Note: the PDK is modified. The flow below ran on IHP SG13G2 with a modified .lib file, in which the cells' delays, pin capacitances and power were randomly rescaled. The results are therefore not those of the original IHP SG13G2. The other PDK files (.lef, .gds, wire RC) are unchanged.

### config.mk
export PLATFORM = ihp-sg13g2
export DESIGN_NAME = udm_bus_csr_responder_flat
export DESIGN_NICKNAME = d
export VERILOG_FILES = /design/src/rtl/udm_bus_csr_responder_if.sv /design/src/rtl/udm_bus_csr_responder.sv /design/src/flat_wrapper.sv
export SDC_FILE = /design/constraint.sdc
export NUM_CORES = 1
export LEC_CHECK = 0
export ABC_AREA = 1
export ABC_CLOCK_PERIOD_IN_PS = 10020
export BUFFER_PORTS_ARGS = -buffer_cell sg13g2_buf_2
export CORE_UTILIZATION = 35
export CTS_CLUSTER_SIZE = 5
export DETAILED_ROUTE_END_ITERATION = 16
export GPL_TIMING_DRIVEN = 0
export LIB_FILES = /design/modified/sg13g2_stdcell_typ_1p20V_25C.lib
export PLACE_DENSITY = 0.66
export SLEW_MARGIN = 20
export SYNTH_ARGS = -nofsm -noshare
export SYNTH_HDL_FRONTEND = slang
export SYNTH_SLANG_ARGS = --single-unit
### constraint.sdc
create_clock -name clk_i -period 10.02 [get_ports clk_i]
set_clock_uncertainty 0.05 [all_clocks]
set_input_delay 2.004 -clock clk_i [delete_from_list [all_inputs] [get_ports clk_i]]
set_output_delay 2.004 -clock clk_i [all_outputs]
set_load 0.01 [all_outputs]
### src/rtl/udm_bus_csr_responder_if.sv
// -----------------------------------------------------------------------------
// udm_bus_csr_responder_if
// Request/ack/resp bus between a udm master and a CSR responder.
//   req    request valid, held with we/addr/be/wdata until ack
//   we     1 = write, 0 = read
//   addr   byte address, bits [1:0] ignored by responders
//   be     byte enables for writes
//   wdata  write data
//   ack    request accepted in this cycle (req && ack)
//   resp   read response valid, one-cycle pulse per accepted read
//   rdata  read data, valid with resp, otherwise 0
// -----------------------------------------------------------------------------
interface udm_bus_csr_responder_if;
  logic        req;
  logic        we;
  logic [31:0] addr;
  logic [3:0]  be;
  logic [31:0] wdata;
  logic        ack;
  logic        resp;
  logic [31:0] rdata;

  modport master (
    output req, we, addr, be, wdata,
    input  ack, resp, rdata
  );

  modport slave (
    input  req, we, addr, be, wdata,
    output ack, resp, rdata
  );
endinterface

### src/rtl/udm_bus_csr_responder.sv
// -----------------------------------------------------------------------------
// udm_bus_csr_responder
// Slave end of the udm request/ack/resp bus. Decodes word addresses into a
// small CSR bank: LED register, synchronised switch input, scratch register,
// free-running cycle counter and a constant ID. Requests are acknowledged
// after ACK_WAIT wait cycles; reads return through a RD_LATENCY-deep pipe.
// Ports:
//   clk_i   single clock
//   rst_i   asynchronous reset, active-high
//   bus     request/ack/resp bus (slave modport)
//   sw_i    asynchronous switch inputs, SW_WIDTH bits
//   led_o   LED register, LED_WIDTH bits
// -----------------------------------------------------------------------------
module udm_bus_csr_responder #(
  parameter int          LED_WIDTH  = 16,
  parameter int          SW_WIDTH   = 16,
  parameter int          ACK_WAIT   = 0,
  parameter int          RD_LATENCY = 1,
  parameter logic [31:0] ID_VALUE   = 32'h55444D31
) (
  input  logic                      clk_i,
  input  logic                      rst_i,
  udm_bus_csr_responder_if.slave    bus,
  input  logic [SW_WIDTH-1:0]       sw_i,
  output logic [LED_WIDTH-1:0]      led_o
);

  localparam logic [29:0] WORD_LED     = 30'h0;
  localparam logic [29:0] WORD_SW      = 30'h1;
  localparam logic [29:0] WORD_SCRATCH = 30'h2;
  localparam logic [29:0] WORD_CNT     = 30'h3;
  localparam logic [29:0] WORD_ID      = 30'h4;

  logic [3:0]           wcnt;
  logic                 ack;
  logic                 wr_acc;
  logic                 rd_acc;
  logic [29:0]          word;
  logic [31:0]          wmask;
  logic [LED_WIDTH-1:0] led_q;
  logic [SW_WIDTH-1:0]  sw_meta;
  logic [SW_WIDTH-1:0]  sw_sync;
  logic [31:0]          scratch;
  logic [31:0]          cnt;
  logic [31:0]          rd_data;
  logic [RD_LATENCY-1:0] pipe_vld;
  logic [31:0]          pipe_dat [RD_LATENCY];
  logic                 unused_addr;

  assign word        = bus.addr[31:2];
  assign unused_addr = ^bus.addr[1:0];
  assign wmask       = {{8{bus.be[3]}}, {8{bus.be[2]}}, {8{bus.be[1]}}, {8{bus.be[0]}}};

  // Ack is combinational so a request can be taken in the cycle it appears
  // when no wait states are configured; it is forced low while in reset.
  assign ack     = bus.req && (wcnt == 4'(ACK_WAIT)) && !rst_i;
  assign bus.ack = ack;
  assign wr_acc  = ack && bus.we;
  assign rd_acc  = ack && !bus.we;

  // Wait-state counter: counts cycles of a pending request, restarts when
  // the request is dropped or accepted.
  // NOTE: sequential state uses non-blocking assignments so every flop samples
  // pre-edge values regardless of block evaluation order.
  always_ff @(posedge clk_i or posedge rst_i) begin
    if (rst_i) begin
      wcnt <= '0;
    end else if (!bus.req || ack) begin
      wcnt <= '0;
    end else begin
      wcnt <= wcnt + 4'd1;
    end
  end

  // Two-flop synchroniser for the switch inputs.
  always_ff @(posedge clk_i or posedge rst_i) begin
    if (rst_i) begin
      sw_meta <= '0;
      sw_sync <= '0;
    end else begin
      sw_meta <= sw_i;
      sw_sync <= sw_meta;
    end
  end

  // Register bank. The counter write wins over the increment so the written
  // value is visible unchanged in the following cycle.
  always_ff @(posedge clk_i or posedge rst_i) begin
    if (rst_i) begin
      led_q   <= '0;
      scratch <= '0;
      cnt     <= '0;
    end else begin
      if (wr_acc && word == WORD_LED) begin
        led_q <= (led_q & ~wmask[LED_WIDTH-1:0]) | (bus.wdata[LED_WIDTH-1:0] & wmask[LED_WIDTH-1:0]);
      end
      if (wr_acc && word == WORD_SCRATCH) begin
        scratch <= (scratch & ~wmask) | (bus.wdata & wmask);
      end
      if (wr_acc && word == WORD_CNT) begin
        cnt <= (cnt & ~wmask) | (bus.wdata & wmask);
      end else begin
        cnt <= cnt + 32'd1;
      end
    end
  end

  assign led_o = led_q;

  // Read snapshot, taken from the current (pre-write) register values.
  // NOTE: the default assignment ahead of the case keeps this purely
  // combinational; an unassigned path would infer a latch.
  always_comb begin
    rd_data = '0;
    case (word)
      WORD_LED:     rd_data = 32'(led_q);
      WORD_SW:      rd_data = 32'(sw_sync);
      WORD_SCRATCH: rd_data = scratch;
      WORD_CNT:     rd_data = cnt;
      WORD_ID:      rd_data = ID_VALUE;
      default:      rd_data = '0;
    endcase
  end

  // Fixed-length read pipe; it never stalls. Data stages carry 0 when no
  // read occupies them, so rdata is 0 whenever resp is low.
  // NOTE: the pipe data array is reset as well, since rdata must read 0
  // straight out of reset and in-flight reads must be dropped.
  always_ff @(posedge clk_i or posedge rst_i) begin
    if (rst_i) begin
      pipe_vld <= '0;
      for (int i = 0; i < RD_LATENCY; i++) begin
        pipe_dat[i] <= '0;
      end
    end else begin
      pipe_vld[0] <= rd_acc;
      pipe_dat[0] <= rd_acc ? rd_data : 32'd0;
      for (int i = 1; i < RD_LATENCY; i++) begin
        pipe_vld[i] <= pipe_vld[i-1];
        pipe_dat[i] <= pipe_dat[i-1];
      end
    end
  end

  assign bus.resp  = pipe_vld[RD_LATENCY-1];
  assign bus.rdata = pipe_dat[RD_LATENCY-1];

endmodule
### src/flat_wrapper.sv
// flat-port wrapper written by rule: the top's interface ports become plain ports
module udm_bus_csr_responder_flat 
#(
  parameter int          LED_WIDTH  = 16,
  parameter int          SW_WIDTH   = 16,
  parameter int          ACK_WAIT   = 0,
  parameter int          RD_LATENCY = 1,
  parameter logic [31:0] ID_VALUE   = 32'h55444D31
)
  (clk_i, rst_i, sw_i, led_o, bus_req, bus_we, bus_addr, bus_be, bus_wdata, bus_ack, bus_resp, bus_rdata);
  udm_bus_csr_responder_if bus_i ();
  input  logic clk_i;
  input  logic rst_i;
  input  logic [SW_WIDTH-1:0] sw_i;
  output logic [LED_WIDTH-1:0] led_o;
  input wire logic [$bits(bus_i.req)-1:0] bus_req;
  input wire logic [$bits(bus_i.we)-1:0] bus_we;
  input wire logic [$bits(bus_i.addr)-1:0] bus_addr;
  input wire logic [$bits(bus_i.be)-1:0] bus_be;
  input wire logic [$bits(bus_i.wdata)-1:0] bus_wdata;
  output wire logic [$bits(bus_i.ack)-1:0] bus_ack;
  output wire logic [$bits(bus_i.resp)-1:0] bus_resp;
  output wire logic [$bits(bus_i.rdata)-1:0] bus_rdata;
  assign bus_i.req = bus_req;
  assign bus_i.we = bus_we;
  assign bus_i.addr = bus_addr;
  assign bus_i.be = bus_be;
  assign bus_i.wdata = bus_wdata;
  assign bus_ack = bus_i.ack;
  assign bus_resp = bus_i.resp;
  assign bus_rdata = bus_i.rdata;
  udm_bus_csr_responder #(.LED_WIDTH(LED_WIDTH), .SW_WIDTH(SW_WIDTH), .ACK_WAIT(ACK_WAIT), .RD_LATENCY(RD_LATENCY), .ID_VALUE(ID_VALUE)) u_core (.clk_i(clk_i), .rst_i(rst_i), .bus(bus_i), .sw_i(sw_i), .led_o(led_o));
endmodule
### ihp-sg13g2_excerpts/config.mk
# Some lines of ihp-sg13g2/config.mk
# A value set with ?= is a default, which the design's own settings replace.
export DONT_USE_CELLS += \
sg13g2_lgcp_1 \
sg13g2_sighold \
sg13g2_slgcp_1 \
sg13g2_dfrbp_2
export IO_PLACER_V ?= Metal2
export IO_PLACER_H ?= Metal3
export CORE_MARGIN ?= 17.5
export PLACE_DENSITY ?= 0.65
export MIN_ROUTING_LAYER    ?= Metal2
export MAX_ROUTING_LAYER    ?= Metal5
### ihp-sg13g2_excerpts/tech.lef
# Some lines of ihp-sg13g2/lef/sg13g2_tech.lef
LAYER Metal1
  TYPE ROUTING ;
  DIRECTION HORIZONTAL ;
  PITCH 0.42 ;
  WIDTH 0.16 ;
END Metal1
LAYER Metal2
  TYPE ROUTING ;
  DIRECTION VERTICAL ;
  PITCH 0.48 ;
  WIDTH 0.20 ;
END Metal2
LAYER Metal3
  TYPE ROUTING ;
  DIRECTION HORIZONTAL ;
  PITCH 0.42 ;
  WIDTH 0.20 ;
END Metal3
LAYER Metal4
  TYPE ROUTING ;
  DIRECTION VERTICAL ;
  PITCH 0.48 ;
  WIDTH 0.20 ;
END Metal4
LAYER Metal5
  TYPE ROUTING ;
  DIRECTION HORIZONTAL ;
  PITCH 0.42 ;
  WIDTH 0.20 ;
END Metal5
# Some lines of ihp-sg13g2/lef/sg13g2_stdcell.lef
SITE CoreSite
  CLASS CORE ;
  SIZE 0.48 BY 3.78 ;
END CoreSite
### ihp-sg13g2_excerpts/setRC.tcl
# Some lines of ihp-sg13g2/setRC.tcl
# Resistance in kohm and capacitance in pF, per um of wire. Final timing uses extracted values instead.
set_layer_rc -layer Metal2 -resistance 2.53519E-03 -capacitance 1.69121E-04
set_layer_rc -layer Metal3 -resistance 1.54329E-03 -capacitance 1.82832E-04
set_layer_rc -layer Metal4 -resistance 6.31424E-04 -capacitance 1.66454E-04
set_layer_rc -layer Metal5 -resistance 6.84051E-04 -capacitance 8.57431E-05
set_wire_rc -signal -resistance 2.07259E-03 -capacitance 1.73072E-04
set_wire_rc -clock -resistance 2.48603E-03 -capacitance 1.44812E-04
### ihp-sg13g2_excerpts/modified/cells.lib
/* Modified .lib (not the original IHP SG13G2 values) */
/* Excerpt of the modified library that the flow read. Cells: for some kinds of gate, the type with
   the most instances after synthesis of the first run. It also covers part of the worst setup path
   after synthesis of the first run. Delay tables are given for some arcs of that path, cut to the
   rows and columns near its slews and loads. Further tables are examples, with their first few
   index points only. Other cells, attributes and tables are omitted. */
/* /design/modified/sg13g2_stdcell_typ_1p20V_25C.lib (modified) */
library (sg13g2_stdcell_typ_1p20V_25C) {
  delay_model : table_lookup;
  capacitive_load_unit (1,pf);
  leakage_power_unit : "1pW";
  time_unit : "1ns";
  voltage_unit : "1V";
  input_threshold_pct_fall : 50;
  input_threshold_pct_rise : 50;
  nom_voltage : 1.2;
  output_threshold_pct_fall : 50;
  output_threshold_pct_rise : 50;
  slew_lower_threshold_pct_fall : 20;
  slew_lower_threshold_pct_rise : 20;
  slew_upper_threshold_pct_fall : 80;
  slew_upper_threshold_pct_rise : 80;
  power_lut_template (POWER_7x7ds1) {
    variable_1 : input_transition_time;
    variable_2 : total_output_net_capacitance;
  }
  lu_table_template (TIMING_DELAY_7x7ds1) {
    variable_1 : input_net_transition;
    variable_2 : total_output_net_capacitance;
  }
  power_lut_template (passive_POWER_7x1ds1) {
    variable_1 : input_transition_time;
  }
  cell (sg13g2_a21oi_1) {
    area : 9.072;
    cell_leakage_power : 89.2921;
    pin (Y) {
      direction : "output";
      function : "!((A1*A2)+B1)";
      max_capacitance : 0.3;
      timing () {
        related_pin : "A1";
        timing_sense : negative_unate;
        timing_type : combinational;
        cell_rise (TIMING_DELAY_7x7ds1) {
          index_1 ("0.0186, 0.0966, 0.174");
          index_2 ("0.001, 0.0234, 0.039");
          values ( \
            "0.0666125, 0.253758, 0.381605", \
            "0.10316, 0.29985, 0.428299", \
            "0.123166, 0.338602, 0.468685" \
          );
        }
      }
    }
    pin (A1) {
      direction : "input";
      capacitance : 0.00316462;
      rise_capacitance : 0.00313522;
      fall_capacitance : 0.00319402;
    }
    pin (A2) {
      direction : "input";
      capacitance : 0.00320196;
      rise_capacitance : 0.00325061;
      fall_capacitance : 0.00315332;
    }
    pin (B1) {
      direction : "input";
      capacitance : 0.0030222;
      rise_capacitance : 0.00309624;
      fall_capacitance : 0.00294818;
    }
  }
  cell (sg13g2_and2_1) {
    area : 9.072;
    cell_leakage_power : 112.84;
    pin (X) {
      direction : "output";
      function : "(A*B)";
      max_capacitance : 0.3;
      timing () {
        related_pin : "A";
        timing_sense : positive_unate;
        timing_type : combinational;
        cell_rise (TIMING_DELAY_7x7ds1) {
          index_1 ("0.0186, 0.0966");
          index_2 ("0.001, 0.0234");
          values ( \
            "0.101435, 0.206675", \
            "0.150685, 0.257415" \
          );
        }
      }
    }
    pin (A) {
      direction : "input";
      capacitance : 0.00302565;
      rise_capacitance : 0.0030278;
      fall_capacitance : 0.00302348;
    }
    pin (B) {
      direction : "input";
      capacitance : 0.00301798;
      rise_capacitance : 0.0030815;
      fall_capacitance : 0.00295446;
    }
  }
  cell (sg13g2_buf_1) {
    area : 7.2576;
    cell_leakage_power : 144.515;
    pin (X) {
      direction : "output";
      function : "A";
      max_capacitance : 0.3;
      timing () {
        related_pin : "A";
        timing_sense : positive_unate;
        timing_type : combinational;
        cell_rise (TIMING_DELAY_7x7ds1) {
          index_1 ("0.0186, 0.0966, 0.174");
          index_2 ("0.001, 0.0234");
          values ( \
            "0.055168, 0.128", \
            "0.0921015, 0.165643", \
            "0.115205, 0.189565" \
          );
        }
      }
    }
    pin (A) {
      direction : "input";
      capacitance : 0.00282924;
      rise_capacitance : 0.00286591;
      fall_capacitance : 0.00279256;
    }
  }
  cell (sg13g2_dfrbpq_1) {
    area : 48.9888;
    cell_leakage_power : 724.933;
    pin (Q) {
      direction : "output";
      function : "IQ";
      max_capacitance : 0.3;
      timing () {
        related_pin : "CLK";
        timing_sense : non_unate;
        timing_type : rising_edge;
        cell_rise (TIMING_DELAY_7x7ds1) {
          index_1 ("0.0186, 0.0966");
          index_2 ("0.001, 0.0234");
          values ( \
            "0.287614, 0.407663", \
            "0.356745, 0.477852" \
          );
        }
      }
    }
    pin (CLK) {
      direction : "input";
      capacitance : 0.00368367;
      rise_capacitance : 0.00394924;
      fall_capacitance : 0.00337385;
      internal_power () {
        rise_power (passive_POWER_7x1ds1) {
          index_1 ("0.0186, 0.0966");
          values ( \
            "0.0163493, 0.0157775" \
          );
        }
      }
    }
    pin (D) {
      direction : "input";
      capacitance : 0.00188809;
      rise_capacitance : 0.00187467;
      fall_capacitance : 0.00190153;
    }
    pin (RESET_B) {
      direction : "input";
      capacitance : 0.00676526;
      rise_capacitance : 0.00677846;
      fall_capacitance : 0.00675425;
    }
    ff (IQ,IQN) {
      clear : "RESET_B'";
      clocked_on : "CLK";
      next_state : "D";
    }
  }
  cell (sg13g2_inv_1) {
    area : 5.4432;
    cell_leakage_power : 84.4243;
    pin (Y) {
      direction : "output";
      function : "!(A)";
      max_capacitance : 0.3;
      timing () {
        related_pin : "A";
        timing_sense : negative_unate;
        timing_type : combinational;
        cell_rise (TIMING_DELAY_7x7ds1) {
          index_1 ("0.0186, 0.0966, 0.174, 0.3294, 0.6408, 1.263, 2.5074");
          index_2 ("0.001, 0.0234, 0.039, 0.0648, 0.108, 0.18, 0.3");
          values ( \
            "0.0318753, 0.13159, 0.198612, 0.309248, 0.494303, 0.803168, 1.31671", \
            "0.0617418, 0.197437, 0.26713, 0.378124, 0.563344, 0.873499, 1.38603", \
            "0.0766619, 0.249597, 0.327417, 0.443227, 0.629075, 0.937624, 1.45176", \
            "0.0952475, 0.330285, 0.428442, 0.563117, 0.761481, 1.07434, 1.5887", \
            "0.117057, 0.447468, 0.579807, 0.755862, 0.995286, 1.33818, 1.86594", \
            "0.140269, 0.598593, 0.78868, 1.02787, 1.34724, 1.77242, 2.37093", \
            "0.159768, 0.786313, 1.05517, 1.40264, 1.84517, 2.42112, 3.18582" \
          );
        }
      }
    }
    pin (A) {
      direction : "input";
      capacitance : 0.00266673;
      rise_capacitance : 0.00271486;
      fall_capacitance : 0.00261861;
    }
  }
  cell (sg13g2_mux2_1) {
    area : 18.144;
    cell_leakage_power : 184.754;
    pin (X) {
      direction : "output";
      function : "(!S*A0)+(S*A1)";
      max_capacitance : 0.3;
      timing () {
        related_pin : "A0";
        timing_sense : positive_unate;
        timing_type : combinational;
        cell_rise (TIMING_DELAY_7x7ds1) {
          index_1 ("0.0186, 0.0966");
          index_2 ("0.001, 0.0234, 0.039");
          values ( \
            "0.1112, 0.2106, 0.27308", \
            "0.161187, 0.261055, 0.32367" \
          );
        }
      }
    }
    pin (A0) {
      direction : "input";
      capacitance : 0.00367033;
      rise_capacitance : 0.00372637;
      fall_capacitance : 0.00361427;
    }
    pin (A1) {
      direction : "input";
      capacitance : 0.00380769;
      rise_capacitance : 0.00386351;
      fall_capacitance : 0.00375186;
    }
    pin (S) {
      direction : "input";
      capacitance : 0.00666641;
      rise_capacitance : 0.0067275;
      fall_capacitance : 0.00660532;
    }
  }
  cell (sg13g2_nand2_1) {
    area : 7.2576;
    cell_leakage_power : 91.8075;
    pin (Y) {
      direction : "output";
      function : "!(A*B)";
      max_capacitance : 0.3;
      internal_power () {
        related_pin : "B";
        rise_power (POWER_7x7ds1) {
          index_1 ("0.0186, 0.0966, 0.174");
          index_2 ("0.001, 0.0234, 0.039");
          values ( \
            "0.00278132, 0.00299168, 0.00295649", \
            "0.0025638, 0.00279759, 0.002805", \
            "0.00272968, 0.00270966, 0.00276257" \
          );
        }
      }
    }
    pin (A) {
      direction : "input";
      capacitance : 0.0034054;
      rise_capacitance : 0.00345462;
      fall_capacitance : 0.00335618;
    }
    pin (B) {
      direction : "input";
      capacitance : 0.00351418;
      rise_capacitance : 0.00365332;
      fall_capacitance : 0.00337504;
    }
  }
  cell (sg13g2_nand4_1) {
    area : 10.8864;
    pin (Y) {
      direction : "output";
      function : "!(A*B*C*D)";
      max_capacitance : 0.3;
      timing () {
        related_pin : "D";
        timing_sense : negative_unate;
        timing_type : combinational;
        cell_fall (TIMING_DELAY_7x7ds1) {
          index_1 ("0.6408, 1.263, 2.5074");
          index_2 ("0.001, 0.0234, 0.039");
          values ( \
            "0.236419, 0.532195, 0.702577", \
            "0.288191, 0.669744, 0.863943", \
            "0.359005, 0.873746, 1.11555" \
          );
        }
      }
    }
    pin (A) {
      direction : "input";
      capacitance : 0.00338782;
      rise_capacitance : 0.00342491;
      fall_capacitance : 0.0033507;
    }
    pin (B) {
      direction : "input";
      capacitance : 0.0035522;
      rise_capacitance : 0.00366624;
      fall_capacitance : 0.00343815;
    }
    pin (C) {
      direction : "input";
      capacitance : 0.0035743;
      rise_capacitance : 0.00370334;
      fall_capacitance : 0.00344527;
    }
    pin (D) {
      direction : "input";
      capacitance : 0.00353922;
      rise_capacitance : 0.0036831;
      fall_capacitance : 0.00339536;
    }
  }
  cell (sg13g2_nor2_1) {
    area : 7.2576;
    cell_leakage_power : 65.5096;
    pin (Y) {
      direction : "output";
      function : "!(A+B)";
      max_capacitance : 0.3;
      timing () {
        related_pin : "A";
        timing_sense : negative_unate;
        timing_type : combinational;
        cell_rise (TIMING_DELAY_7x7ds1) {
          index_1 ("0.0186, 0.0966, 0.174");
          index_2 ("0.001, 0.0234");
          values ( \
            "0.0641803, 0.264563", \
            "0.100384, 0.312181", \
            "0.120056, 0.35373" \
          );
        }
      }
    }
    pin (A) {
      direction : "input";
      capacitance : 0.00328393;
      rise_capacitance : 0.00325315;
      fall_capacitance : 0.00331471;
    }
    pin (B) {
      direction : "input";
      capacitance : 0.00315258;
      rise_capacitance : 0.00323219;
      fall_capacitance : 0.00307297;
    }
  }
  cell (sg13g2_o21ai_1) {
    area : 9.072;
    cell_leakage_power : 155.767;
    pin (Y) {
      direction : "output";
      function : "!((A1+A2)*B1)";
      max_capacitance : 0.3;
      timing () {
        related_pin : "A1";
        timing_sense : negative_unate;
        timing_type : combinational;
        cell_rise (TIMING_DELAY_7x7ds1) {
          index_1 ("0.0186, 0.0966");
          index_2 ("0.001, 0.0234, 0.039");
          values ( \
            "0.108952, 0.364512, 0.539504", \
            "0.155418, 0.417332, 0.592785" \
          );
        }
      }
      internal_power () {
        related_pin : "B1";
        rise_power (POWER_7x7ds1) {
          index_1 ("0.0186, 0.0966, 0.174");
          index_2 ("0.001, 0.0234");
          values ( \
            "0.00212315, 0.002767", \
            "0.00193088, 0.00247109", \
            "0.00211677, 0.00228974" \
          );
        }
      }
    }
    pin (A1) {
      direction : "input";
      capacitance : 0.00350641;
      rise_capacitance : 0.00360275;
      fall_capacitance : 0.00341008;
    }
    pin (A2) {
      direction : "input";
      capacitance : 0.00347422;
      rise_capacitance : 0.00366864;
      fall_capacitance : 0.00327981;
    }
    pin (B1) {
      direction : "input";
      capacitance : 0.00333802;
      rise_capacitance : 0.0034316;
      fall_capacitance : 0.00324443;
    }
  }
  cell (sg13g2_xnor2_1) {
    area : 14.5152;
    cell_leakage_power : 249.302;
    pin (Y) {
      direction : "output";
      function : "!(A^B)";
      max_capacitance : 0.3;
      timing () {
        related_pin : "A";
        timing_sense : non_unate;
        timing_type : combinational;
        cell_rise (TIMING_DELAY_7x7ds1) {
          index_1 ("0.0186, 0.0966, 0.174");
          index_2 ("0.001, 0.0234, 0.039");
          values ( \
            "0.083226, 0.285215, 0.422811", \
            "0.125365, 0.334432, 0.472585", \
            "0.151542, 0.376942, 0.516288" \
          );
        }
      }
    }
    pin (A) {
      direction : "input";
      capacitance : 0.00719589;
      rise_capacitance : 0.00723837;
      fall_capacitance : 0.00715341;
    }
    pin (B) {
      direction : "input";
      capacitance : 0.00651304;
      rise_capacitance : 0.0065403;
      fall_capacitance : 0.00648577;
    }
  }
}
The following results are with the modified .lib, not the original.
* Word-level counts from Yosys, hierarchy flattened
Cells that the tools add are included.
Word-level totals: flip-flop bits (word level) 149
Cells by class: add/subtract/negate cells 2, eq/ne operators 4, multiplexer cells 4, bitwise logic cells 10, reduce and logical (&&, ||, !) cells 13
Operators by type and width (count):
- $pmux 32 s5 | 1
- $and 32x32->32 | 3
- $mux 32 | 2
- $or 32x32->32 | 2
- $eq 30x2->1 const B | 2
- $add 32x1->32 const B | 1
- $and 16x16->16 | 2
- $not 32->32 | 1
- $eq 30x1->1 const B | 1
- $eq 30x3->1 const B | 1
- $logic_not 30->1 | 1
- $not 16->16 | 1
- $or 16x16->16 | 1
- $logic_and 1x1->1 | 7
- $add 4x1->4 const B | 1
- $logic_not 4->1 | 1
- $mux 4 | 1
- $logic_not 1->1 | 3
- $logic_or 1x1->1 | 1

* Longest topological paths before layout
Gate-level depths: netlist of the first run.
depth after elaboration 6, gate-level depth with buffers 14, gate-level depth less buffers 14

* Least setup slack after synthesis of the first run
Ideal clock, no wire load.
kind input port to output port, start point in rst_i, end point out bus_ack, arrival time 7.683 ns, required time 7.966 ns, path slack 0.283 ns, stages on the path 3, path buffers 0, cells stage by stage inv_1 nand4_1 inv_1
Between the ends: cells in the longest elaborated chain, start to end 2
Ends and longest elaborated chain:
- from (decl) | RTL line flat_wrapper.sv:13 | input logic rst_i;
- $logic_not 1->1 | RTL line udm_bus_csr_responder.sv:56 | assign ack = bus.req && (wcnt == 4'(ACK_WAIT)) && !rst_i;
- $logic_and 1x1->1 | RTL line udm_bus_csr_responder.sv:56
- to (decl) | RTL line flat_wrapper.sv:21 | output wire logic [$bits(bus_i.ack)-1:0] bus_ack;
Every way passes these cells.

* Final worst setup path of the first run
start point in rst_i, end point reg u_core.cnt[2]
Between the ends: cells in the longest elaborated chain, start to end 5
Ends and longest elaborated chain:
- $logic_not 1->1 | RTL line udm_bus_csr_responder.sv:56
- $logic_and 1x1->1 | RTL line udm_bus_csr_responder.sv:56
- $logic_and 1x1->1 | RTL line udm_bus_csr_responder.sv:58 | assign wr_acc = ack && bus.we;
- $logic_and 1x1->1 | RTL line udm_bus_csr_responder.sv:100 | if (wr_acc && word == WORD_CNT) begin
- $mux 32 | RTL line udm_bus_csr_responder.sv:100
- to (signal assigned) | RTL line udm_bus_csr_responder.sv:101 | cnt <= (cnt & ~wmask) | (bus.wdata & wmask);
- to (signal assigned) | RTL line udm_bus_csr_responder.sv:103 | cnt <= cnt + 32'd1;
- to (decl) | RTL line udm_bus_csr_responder.sv:44 | logic [31:0] cnt;
Every way passes these cells. A chain may end at the register's enable or synchronous reset.

* Cells and area after synthesis of the first run, for the excerpt's cell types
Instances and area:
- dfrbpq_1 | count 149, area of all instances 7299.3 µm²
- nand2_1 | count 134, area of all instances 972.5 µm²
- inv_1 | count 103, area of all instances 560.6 µm²
- o21ai_1 | count 92, area of all instances 834.6 µm²
- nor2_1 | count 34, area of all instances 246.8 µm²
- a21oi_1 | count 33, area of all instances 299.4 µm²
- buf_1 | count 27, area of all instances 196.0 µm²
- mux2_1 | count 15, area of all instances 272.2 µm²
- xnor2_1 | count 8, area of all instances 116.1 µm²
- nand4_1 | count 8, area of all instances 87.1 µm²
- and2_1 | count 2, area of all instances 18.1 µm²
- other types (15) | count 103, area of all instances 1102.9 µm²
- all cells | count 708, area of all instances 12005.7 µm²

* Cell delays on the worst setup path before layout of the first run
Ideal clock, no wire load.
Start of the path: kind input port to output port, input arrival 2.0040 ns
Arcs:
- inv_1 | pins A->Y, transitions fall->rise, slew at the input 0.0000 ns, fanout 150, load capacitance 1.0137 pF, arc delay 4.3558 ns, arrival at the output 6.3598 ns
- nand4_1 | pins D->Y, transitions rise->fall, slew at the input 6.3227 ns, fanout 4, load capacitance 0.0121 pF, arc delay 1.0346 ns, arrival at the output 7.3944 ns
- inv_1 | pins A->Y, transitions fall->rise, slew at the input 0.9683 ns, fanout 1, load capacitance 0.0100 pF, arc delay 0.2891 ns, arrival at the output 7.6835 ns
At the end point: arrival time 7.6835 ns, required time 7.9660 ns, path slack 0.2825 ns

The following results are with the modified .lib, not the original.
==> flow_metrics.py, run 1 <==
metrics = {
    "pwr": {
        "irDropWorstVdd_uv": 2950,
        "leakage_nw": 1590,
        "power.density_mw_per_mm2": 131,
    },
    "detailed_routing": {
        "remaining_drc_errors": 0,
        "first_iter_violations": 247,
        "wirelength_um": 28300,
        "num_vias": 5565,
        "wl_metal3_um": 13200,
        "drt_first_pass_iters": 4,
        "highest_layer": "Metal5",
        "viasPerCell": 5.85,
        "metal4WireLength_um": 828,
        "wire_per_inst_um": 29.7,
        "wl_metal2_um": 14200,
        "antenna_left": 0,
    },
    "die": {
        "die-area_mm2": 0.0485,
        "coreArea_mm2": 0.0335,
        "fp.dieH_um": 220,
        "rows": 48,
        "start_util_pct": 35.8,
        "pin_count": 138,
        "die_width_um": 220,
        "n_tap_cell": 0,
    },
    "global_routing": {
        "grt_pass1_vias": 5725,
        "grt_pass1_wl_um": 41600,
        "gr-total-overflow": 0,
        "grt_max_degree": 17,
        "track_usage_pct": 7.69,
        "antenna_found_initial": 0,
    },
    "timing": {
        "tightest_slew_ps": 684,
        "period_share_pct": 57.7,
        "slew_viol_final": 0,
        "drv_fanout": 1,
        "finalSetupViolCount": 0,
        "setup_tns_ps": 0,
        "fin_ws_ps": 4240,
        "period_minus_slack_ps": 5780,
        "hold_viol": 0,
        "clock.fmax_ghz": 0.173,
        "rsz0062_at_grt": "false",
        "slew_headroom_pct": 72.7,
    },
    "clock_tree": {
        "cts_setup_buffers": 0,
        "cts-hold-fix-buffers": 0,
        "clk_latency_ps": 460,
        "clkTransAtPathRegs_ps": 30,
        "clock_path_buffers": 3,
        "cts_resized": 0,
        "cts_tree": "done",
        "htreeDepth": 5,
        "cts_root_buf": "buf_8",
        "cts.sinks": 149,
        "cts_buffers": 49,
    },
    "finish": {
        "area_growth_syn_to_layout_pct": 26.4,
        "layout_commonest_cell": "dfrbpq_1",
        "nFillCells": 2010,
        "utilization_pct": 45.3,
        "antenna_cells": 0,
        "final_cell_mix": "dfrbpq_1, buf_2, nand2_1, inv_1, o21ai_1",
        "fin_nets": 1030,
        "drive_gt1_share_pct": 21.3,
    },
    "place": {
        "port_buffers": 134,
        "dp_slack_ps": 3640,
        "dp_hpwl_um": 22000,
        "place.gp.congestion": 0.512,
    },
    "critical_path": {
        "worstPathRequired_ps": 10100,
        "rr_worst_depth": 13,
        "start_kind": "input port",
        "end_kind": "flip-flop",
        "crit_type": "in -> reg",
        "path_max_fanout": 8,
        "cp.arrival_ps": 5860,
    },
    "run_status": {
        "violations": "fanout limit",
        "status": "finished with violations",
    },
    "synth": {
        "yosysWarningCount": 1,
        "ys_top_cells_by_area": "dfrbpq_1, nand2_1, o21ai_1",
        "yosys_register_bits": 149,
        "synth_nets": 796,
        "syn_inst": 708,
        "yosysSeqAreaShare_pct": 60.8,
        "yosysUniqueCellTypes": 26,
        "synth_top_area_share_pct": 60.8,
        "netlist_area_mm2": 0.0120,
        "syn_area_per_cell_um2": 17.0,
        "synth_top_area_cell": "dfrbpq_1",
    },
    "job": {
        "maxCapViolations": 0,
    },
    "worst_hold_path": {
        "hold_path_class": "reg -> reg",
        "hold-path-cell-count": 0,
    },
}
==> cell usage after synthesis <==
cell type / n
a21o_1: 4
a21oi_1: 33
a221oi_1: 17
a22oi_1: 6
and2_1: 2
buf_1: 27
buf_4: 1
dfrbpq_1: 149
inv_1: 103
inv_2: 1
mux2_1: 15
nand2_1: 134
nand2b_1: 2
nand3_1: 30
nand3b_1: 1
nand4_1: 8
nor2_1: 34
nor2_2: 1
nor2b_1: 11
nor2b_2: 5
nor3_1: 16
nor3_2: 1
nor4_1: 6
o21ai_1: 92
xnor2_1: 8
xor2_1: 1
==> report_power, final <==
group	total, mW	switching, mW	internal, mW
clock network	0.764	0.251	0.512
logic	0.0364	0.0229	0.0134
registers	1.19	0.00139	1.19
total	1.99	0.275	1.72
==> sequential cells by signal, summed over array words and instances (netlist names) <==
signal and cells:
u_core.bus.rdata 32, u_core.bus.resp 1, u_core.cnt 32, u_core.led_o 16, u_core.scratch 32, u_core.sw_meta 16, u_core.sw_sync 16, u_core.wcnt 4
==> cells by family (layout without fill, tap and decap cells) <==
family,after synthesis,count (layout),synth area share (%)
compound gates,152,152,12.5
xor+xnor,9,9,1.09
mux,15,15,2.27
buf+inv,132,375,6.48
flops,149,149,60.8
simple gates,251,251,16.9
==> metrics by stage <==
stage	cell area (um2)	std cells	total power, mW	hold WS, ps
floorplan	12000	708	1.24	299
global placement	13200	842	1.26	299
detailed placement	13600	891	1.24	300
CTS	15200	951	2.00	314
global route	15200	951	2.03	319
finish	15200	951	1.99	315
==> layout make-up <==
cell class,count,area [um2],share of cell area [%]
timing repair buffer,183,1570,10.4
clock buffer,60,1600,10.6
multi-input combinational,427,3930,25.9
buffer,28,210,1.39
inverter,104,568,3.74
sequential,149,7300,48.1
==> worst max-delay path: stages <==
cell	delay (ps)
buf_2	60
inv_1	200
buf_1	220
buf_1	320
nand4_1	360
nor2b_1	630
nand2_1	600
inv_1	640
nand2_1	500
o21ai_1	300
==> per-layer routing <==
| metal | vias up | track usage [%] |
|---|---|---|
| Metal5 | - | 0 |
| Metal3 | 99 | 12.9 |
| Metal4 | 5 | 0 |
| Metal1 | 2931 | - |
| Metal2 | 2530 | 18.4 |
==> worst paths after layout <==
path,from,end,slack (ps)
min in group asynchronous,rst_i,u_core.scratch[19],2230
max,rst_i,u_core.cnt[2],4240
max in group asynchronous,rst_i,u_core.sw_sync[5],6580
max reg2reg,u_core.cnt[0],u_core.cnt[29],6100
min reg2reg,u_core.sw_meta[8],u_core.sw_sync[8],310
min,u_core.sw_meta[8],u_core.sw_sync[8],310
Note: power is estimated with default switching activity, not from simulation.
==> run 2, diff against run 1 <==
--- a/config.mk
+++ b/config.mk
@@ -6,7 +6,7 @@
 export NUM_CORES = 1
 export LEC_CHECK = 0
 export ABC_AREA = 1
-export ABC_CLOCK_PERIOD_IN_PS = 10020
+export ABC_CLOCK_PERIOD_IN_PS = 5950
 export BUFFER_PORTS_ARGS = -buffer_cell sg13g2_buf_2
 export CORE_UTILIZATION = 35
 export CTS_CLUSTER_SIZE = 5
==> constraint.sdc (replaced) <==
create_clock -name clk_i -period 5.95 [get_ports clk_i]
set_clock_uncertainty 0.05 [all_clocks]
set_input_delay 1.19 -clock clk_i [delete_from_list [all_inputs] [get_ports clk_i]]
set_output_delay 1.19 -clock clk_i [all_outputs]
set_load 0.01 [all_outputs]
The following results are with the modified .lib, not the original.
==> run 2 against run 1 <==
The flow still finishes with violations (fanout limit). Combinational power grew 67%. Sequential power up 69%. Clock power increased by 69%. Setup slack worse by 3400 ps. Core utilization about the same. Register-to-register slack worse by 4100 ps. Cell count unchanged. Critical endpoint is now u_core.cnt[1]. Non-clock buffer count unchanged. Global-route usage rose by 0.16 points. Flip-flop and latch count did not move.
==> flow_metrics.py, run 2 (same netlist as run 1, synthesis figures left out) <==
metrics = {
    "run_status": {
        "status": "finished with violations",
        "violations": "fanout limit",
    },
    "critical_path": {
        "crit_chain": "buf_2 -> inv_2 -> buf_1 -> buf_1 -> buf_1 -> nand4_1 -> nor2b_1 -> nand2_1 -> inv_1 -> nand2_1 -> o21ai_1",
        "r2r_end": "u_core.cnt[29]",
        "r2r_slack_ps": 2050,
        "critPathMaxStageDelay_ps": 680,
        "cpMaxStageDelayCell": "nor2b_1",
        "worstPathRequired_ps": 6030,
        "r2r-start": "u_core.cnt[0]",
        "end_kind": "flip-flop",
        "crit_type": "in -> reg",
        "path_max_fanout": 8,
        "start_kind": "input port",
        "rr_worst_depth": 13,
        "crit_top_cell": "buf_1",
        "cp.arrival_ps": 5220,
    },
    "place": {
        "port_buffers": 134,
        "dp_hpwl_um": 22000,
        "place.gp.congestion": 0.512,
    },
    "clock_tree": {
        "clock_path_buffers": 3,
        "cts_setup_buffers": 0,
        "cts_root_buf": "buf_8",
        "clk_latency_ps": 460,
        "cts_tree": "done",
        "htreeDepth": 5,
        "clkTransAtPathRegs_ps": 30,
        "cts.sinks": 149,
        "cts_buffers": 49,
        "cts-hold-fix-buffers": 0,
        "cts_resized": 0,
    },
    "finish": {
        "nFillCells": 2006,
        "drive_gt1_share_pct": 21.5,
        "multi_input_area_mm2": 0.00393,
        "fin_nets": 1030,
        "layout_commonest_cell": "dfrbpq_1",
        "area_growth_syn_to_layout_pct": 26.5,
        "antenna_cells": 0,
        "final_cell_mix": "dfrbpq_1, buf_2, nand2_1, inv_1, o21ai_1",
        "seqCellArea_mm2": 0.00730,
    },
    "detailed_routing": {
        "viasPerCell": 5.83,
        "remaining_drc_errors": 0,
        "num_vias": 5549,
        "wirelength_um": 28400,
        "wire_per_inst_um": 29.9,
        "drt_first_pass_iters": 4,
        "first_iter_violations": 268,
        "antenna_left": 0,
    },
    "worst_hold_path": {
        "hold_end": "u_core.sw_sync[12]",
        "hold_path_class": "reg -> reg",
        "holdCritStartpoint": "u_core.sw_meta[12]",
        "hold-path-cell-count": 0,
    },
    "global_routing": {
        "grt_pass1_wl_um": 42400,
        "track_usage_pct": 7.85,
        "grt_pass1_vias": 5814,
        "grt_max_degree": 17,
        "gr-total-overflow": 0,
        "antenna_found_initial": 0,
    },
    "job": {
        "maxCapViolations": 0,
    },
    "pwr": {
        "leakage_nw": 1600,
        "p_total_mw": 3.36,
        "irDropWorstVdd_uv": 2760,
        "power.density_mw_per_mm2": 221,
    },
    "timing": {
        "slew_headroom_pct": 64.2,
        "period_share_pct": 86.4,
        "hold_viol": 0,
        "drv_fanout": 1,
        "clock.fmax_ghz": 0.194,
        "finalSetupViolCount": 0,
        "holdWs_ps": 317,
        "slew_viol_final": 0,
        "rsz0062_at_grt": "false",
        "period_minus_slack_ps": 5140,
        "tightest_slew_ps": 898,
    },
    "die": {
        "n_tap_cell": 0,
        "coreArea_mm2": 0.0335,
        "fp.dieH_um": 220,
        "start_util_pct": 35.8,
        "die-area_mm2": 0.0485,
        "pin_count": 138,
        "die_width_um": 220,
        "rows": 48,
    },
}
==> run 2: metrics by stage <==
stage | instance area (um2) | setup TNS [ps] | util (%) | worst slack [ps] | cells
6_report | 15200 | 0 | 45.3 | 807 | 951
3_5_place_dp | 13600 | 0 | 40.5 | 246 | 891
5_1_grt | 15200 | 0 | 45.3 | 409 | 951
4_1_cts | 15200 | 0 | 45.3 | 670 | 951
2_1_floorplan | 12000 | 0 | - | 39.1 | 708
3_3_place_gp | 13200 | -195870 | 39.4 | -2550 | 842
==> run 2: cell type report <==
cell class | instances | area share, %
buffer | 28 | 1.39
sequential | 149 | 48.1
timing repair buffer | 183 | 10.3
multi-input combinational | 427 | 25.9
clock buffer | 60 | 10.6
inverter | 104 | 3.75
==> run 2: metal layers <==
metal	GRT usage, %	vias up	wire length (um)
Metal2	18.6	2498	14300
Metal3	13.3	117	13400
Metal5	0	-	0
Metal4	0	0	711
Metal1	-	2934	-
==> run 2: worst max-delay path: cells and delay by family <==
family | cells | cell delay (ps)
buffers and inverters | 6 | 1600
AND/OR/NAND/NOR | 4 | 2130
AO/OA/AOI/OAI | 1 | 310
==> run 2: how the worst max path moves through the flow <==
stage / end / cells past startpoint / start / slack, ps
after floorplan: u_core.cnt[1] / 7 / rst_i / 40
after global placement: u_core.cnt[1] / 8 / rst_i / -2550
after detailed placement: u_core.cnt[1] / 11 / rst_i / 250
after CTS: u_core.cnt[1] / 11 / rst_i / 670
after global routing: u_core.cnt[4] / 11 / rst_i / 410
final: u_core.cnt[1] / 11 / rst_i / 810
==> run 2: report_power, final <==
part	internal, mW	total [mW]	switching, mW
Combinational	0.0226	0.0609	0.0383
Clock	0.862	1.29	0.425
Sequential	2.01	2.01	0.00236
==> run 3, diff against run 2 <==
--- a/config.mk
+++ b/config.mk
@@ -8,12 +8,15 @@
 export ABC_AREA = 1
 export ABC_CLOCK_PERIOD_IN_PS = 5950
 export BUFFER_PORTS_ARGS = -buffer_cell sg13g2_buf_2
-export CORE_UTILIZATION = 35
+export CELL_PAD_IN_SITES_DETAIL_PLACEMENT = 0
+export CELL_PAD_IN_SITES_GLOBAL_PLACEMENT = 1
+export CORE_MARGIN = 20
+export CORE_UTILIZATION = 40
 export CTS_CLUSTER_SIZE = 5
 export DETAILED_ROUTE_END_ITERATION = 16
 export GPL_TIMING_DRIVEN = 0
 export LIB_FILES = /design/modified/sg13g2_stdcell_typ_1p20V_25C.lib
-export PLACE_DENSITY = 0.66
+export PLACE_DENSITY = 0.85
 export SLEW_MARGIN = 20
 export SYNTH_ARGS = -nofsm -noshare
 export SYNTH_HDL_FRONTEND = slang
The following results are with the modified .lib, not the original.
==> run 3 against run 2 <==
The run still ends with fanout limit unresolved. Non-clock buffer count up 2. Global-route usage up 0.45 points. Die area down 6.2%. Register-to-register slack worse by 80 ps. Power about the same. Setup slack worse by 190 ps. Highest routed layer unchanged.
==> flow_metrics.py, run 3 (same netlist as run 1, synthesis figures left out) <==
metrics = {
    "timing": {
        "rsz0062_at_grt": "false",
        "drv_fanout": 1,
        "clock.fmax_ghz": 0.188,
        "finalSetupViolCount": 0,
        "hold_viol": 0,
        "slew_headroom_pct": 67.8,
        "tightest_slew_ps": 809,
        "period_minus_slack_ps": 5330,
        "slew_viol_final": 0,
        "holdWs_ps": 314,
        "period_share_pct": 89.6,
    },
    "global_routing": {
        "grtUsagemetal2_pct": 20.1,
        "grt_pass1_wl_um": 42200,
        "busiest_layer": "Metal2",
        "gr-total-overflow": 0,
        "track_usage_pct": 8.30,
        "grt_pass1_vias": 5823,
        "grtUsagemetal3_pct": 13.7,
        "grtUsagemetal4_pct": 0.128,
        "grt_max_degree": 17,
        "antenna_found_initial": 0,
    },
    "run_status": {
        "status": "finished with violations",
        "violations": "fanout limit",
    },
    "critical_path": {
        "crit_buf_inv": 7,
        "path_max_fanout": 8,
        "crit_type": "in -> reg",
        "cpMaxStageDelayCell": "inv_1",
        "critPathMaxStageDelay_ps": 670,
        "crit_top_cell": "buf_1",
        "path_delay_family": "simple AND/OR/NAND/NOR gates",
        "start_kind": "input port",
        "end_kind": "flip-flop",
        "cp.arrival_ps": 5420,
        "crit_chain": "buf_2 -> inv_2 -> buf_1 -> buf_1 -> buf_1 -> buf_1 -> nand4_1 -> nor2b_1 -> nand2_1 -> inv_1 -> nand2_1 -> o21ai_1",
        "worstPathRequired_ps": 6040,
    },
    "place": {
        "place.gp.congestion": 0.562,
        "post_dp_cell_area_mm2": 0.0136,
        "dp_cells": 893,
        "port_buffers": 134,
        "dp_hpwl_um": 21600,
    },
    "finish": {
        "utilization_pct": 51.7,
        "nFillCells": 1668,
        "fin_nets": 1032,
        "drive_gt1_share_pct": 21.4,
        "layout_commonest_cell": "dfrbpq_1",
        "area_growth_syn_to_layout_pct": 26.6,
        "antenna_cells": 0,
        "final_cell_mix": "dfrbpq_1, buf_2, nand2_1, inv_1, o21ai_1",
        "design_area_mm2": 0.0152,
        "final_cells": 953,
    },
    "pwr": {
        "p_total_mw": 3.36,
        "power.density_mw_per_mm2": 221,
        "irDropWorstVdd_uv": 2350,
        "leakage_nw": 1270,
    },
    "die": {
        "n_tap_cell": 0,
        "rows": 45,
        "coreArea_mm2": 0.0294,
        "die-area_mm2": 0.0455,
        "fp.dieH_um": 213,
        "die_width_um": 213,
        "start_util_pct": 40.8,
        "pin_count": 138,
    },
    "detailed_routing": {
        "drt_first_pass_iters": 4,
        "first_iter_violations": 357,
        "remaining_drc_errors": 0,
        "wire_per_inst_um": 29.5,
        "viasPerCell": 5.81,
        "num_vias": 5537,
        "antenna_left": 0,
        "wirelength_um": 28100,
    },
    "clock_tree": {
        "cts_buffers": 49,
        "cts-hold-fix-buffers": 0,
        "cts_root_buf": "buf_8",
        "cts_tree": "done",
        "clkTransAtPathRegs_ps": 30,
        "clock_path_buffers": 3,
        "clk_latency_ps": 460,
        "cts_resized": 0,
        "cts_setup_buffers": 0,
        "htreeDepth": 5,
        "cts.sinks": 149,
    },
    "job": {
        "maxCapViolations": 0,
    },
    "worst_hold_path": {
        "hold_path_class": "reg -> reg",
    },
}
[run 3: changes by cell type in the layout (fill, tap and decap cells not counted), sizes merged]
cell	delta
buf	+2
[run 3: final cells by class]
type	count	area, um2	share of cell area, %
flip-flops and latches	149	7300	48.0
multi-input cells	427	3930	25.8
clock buffers	60	1600	10.6
repair buffers	185	1590	10.4
inverters	104	570	3.75
plain buffers	28	210	1.38
[run 3: final timing paths]
kind,cells past startpoint,startpoint,slack [ps],end
worst max register to register,7,u_core.wcnt[0],1970,u_core.cnt[7]
max in group asynchronous,7,rst_i,3240,u_core.bus.rdata[8]
min in group asynchronous,4,rst_i,1450,u_core.sw_sync[15]
worst max-delay path,12,rst_i,620,u_core.cnt[7]
worst min-delay path,0,u_core.sw_meta[8],310,u_core.sw_sync[8]
worst min register to register,0,u_core.sw_meta[8],310,u_core.sw_sync[8]
[run 3: report_power, final]
part	total (mW)	switching, mW	internal [mW]
Clock	1.29	0.424	0.862
Combinational	0.0614	0.0385	0.0228
Sequential	2.01	0.00250	2.01
Total	3.36	0.465	2.89
[run 3: layer usage]
metal   wire, um  vias up
Metal5         0        -
Metal3     13100       93
Metal1         -     2934
Metal2     14200     2510
Metal4       717        0
[run 3: metrics by stage]
stage | worst slack, ps | TNS [ps]
after floorplan | 39.1 | 0
after global placement | -2640 | -200440
after detailed placement | 22.0 | 0
after CTS | 502 | 0
after global routing | 101 | 0
final | 620 | 0
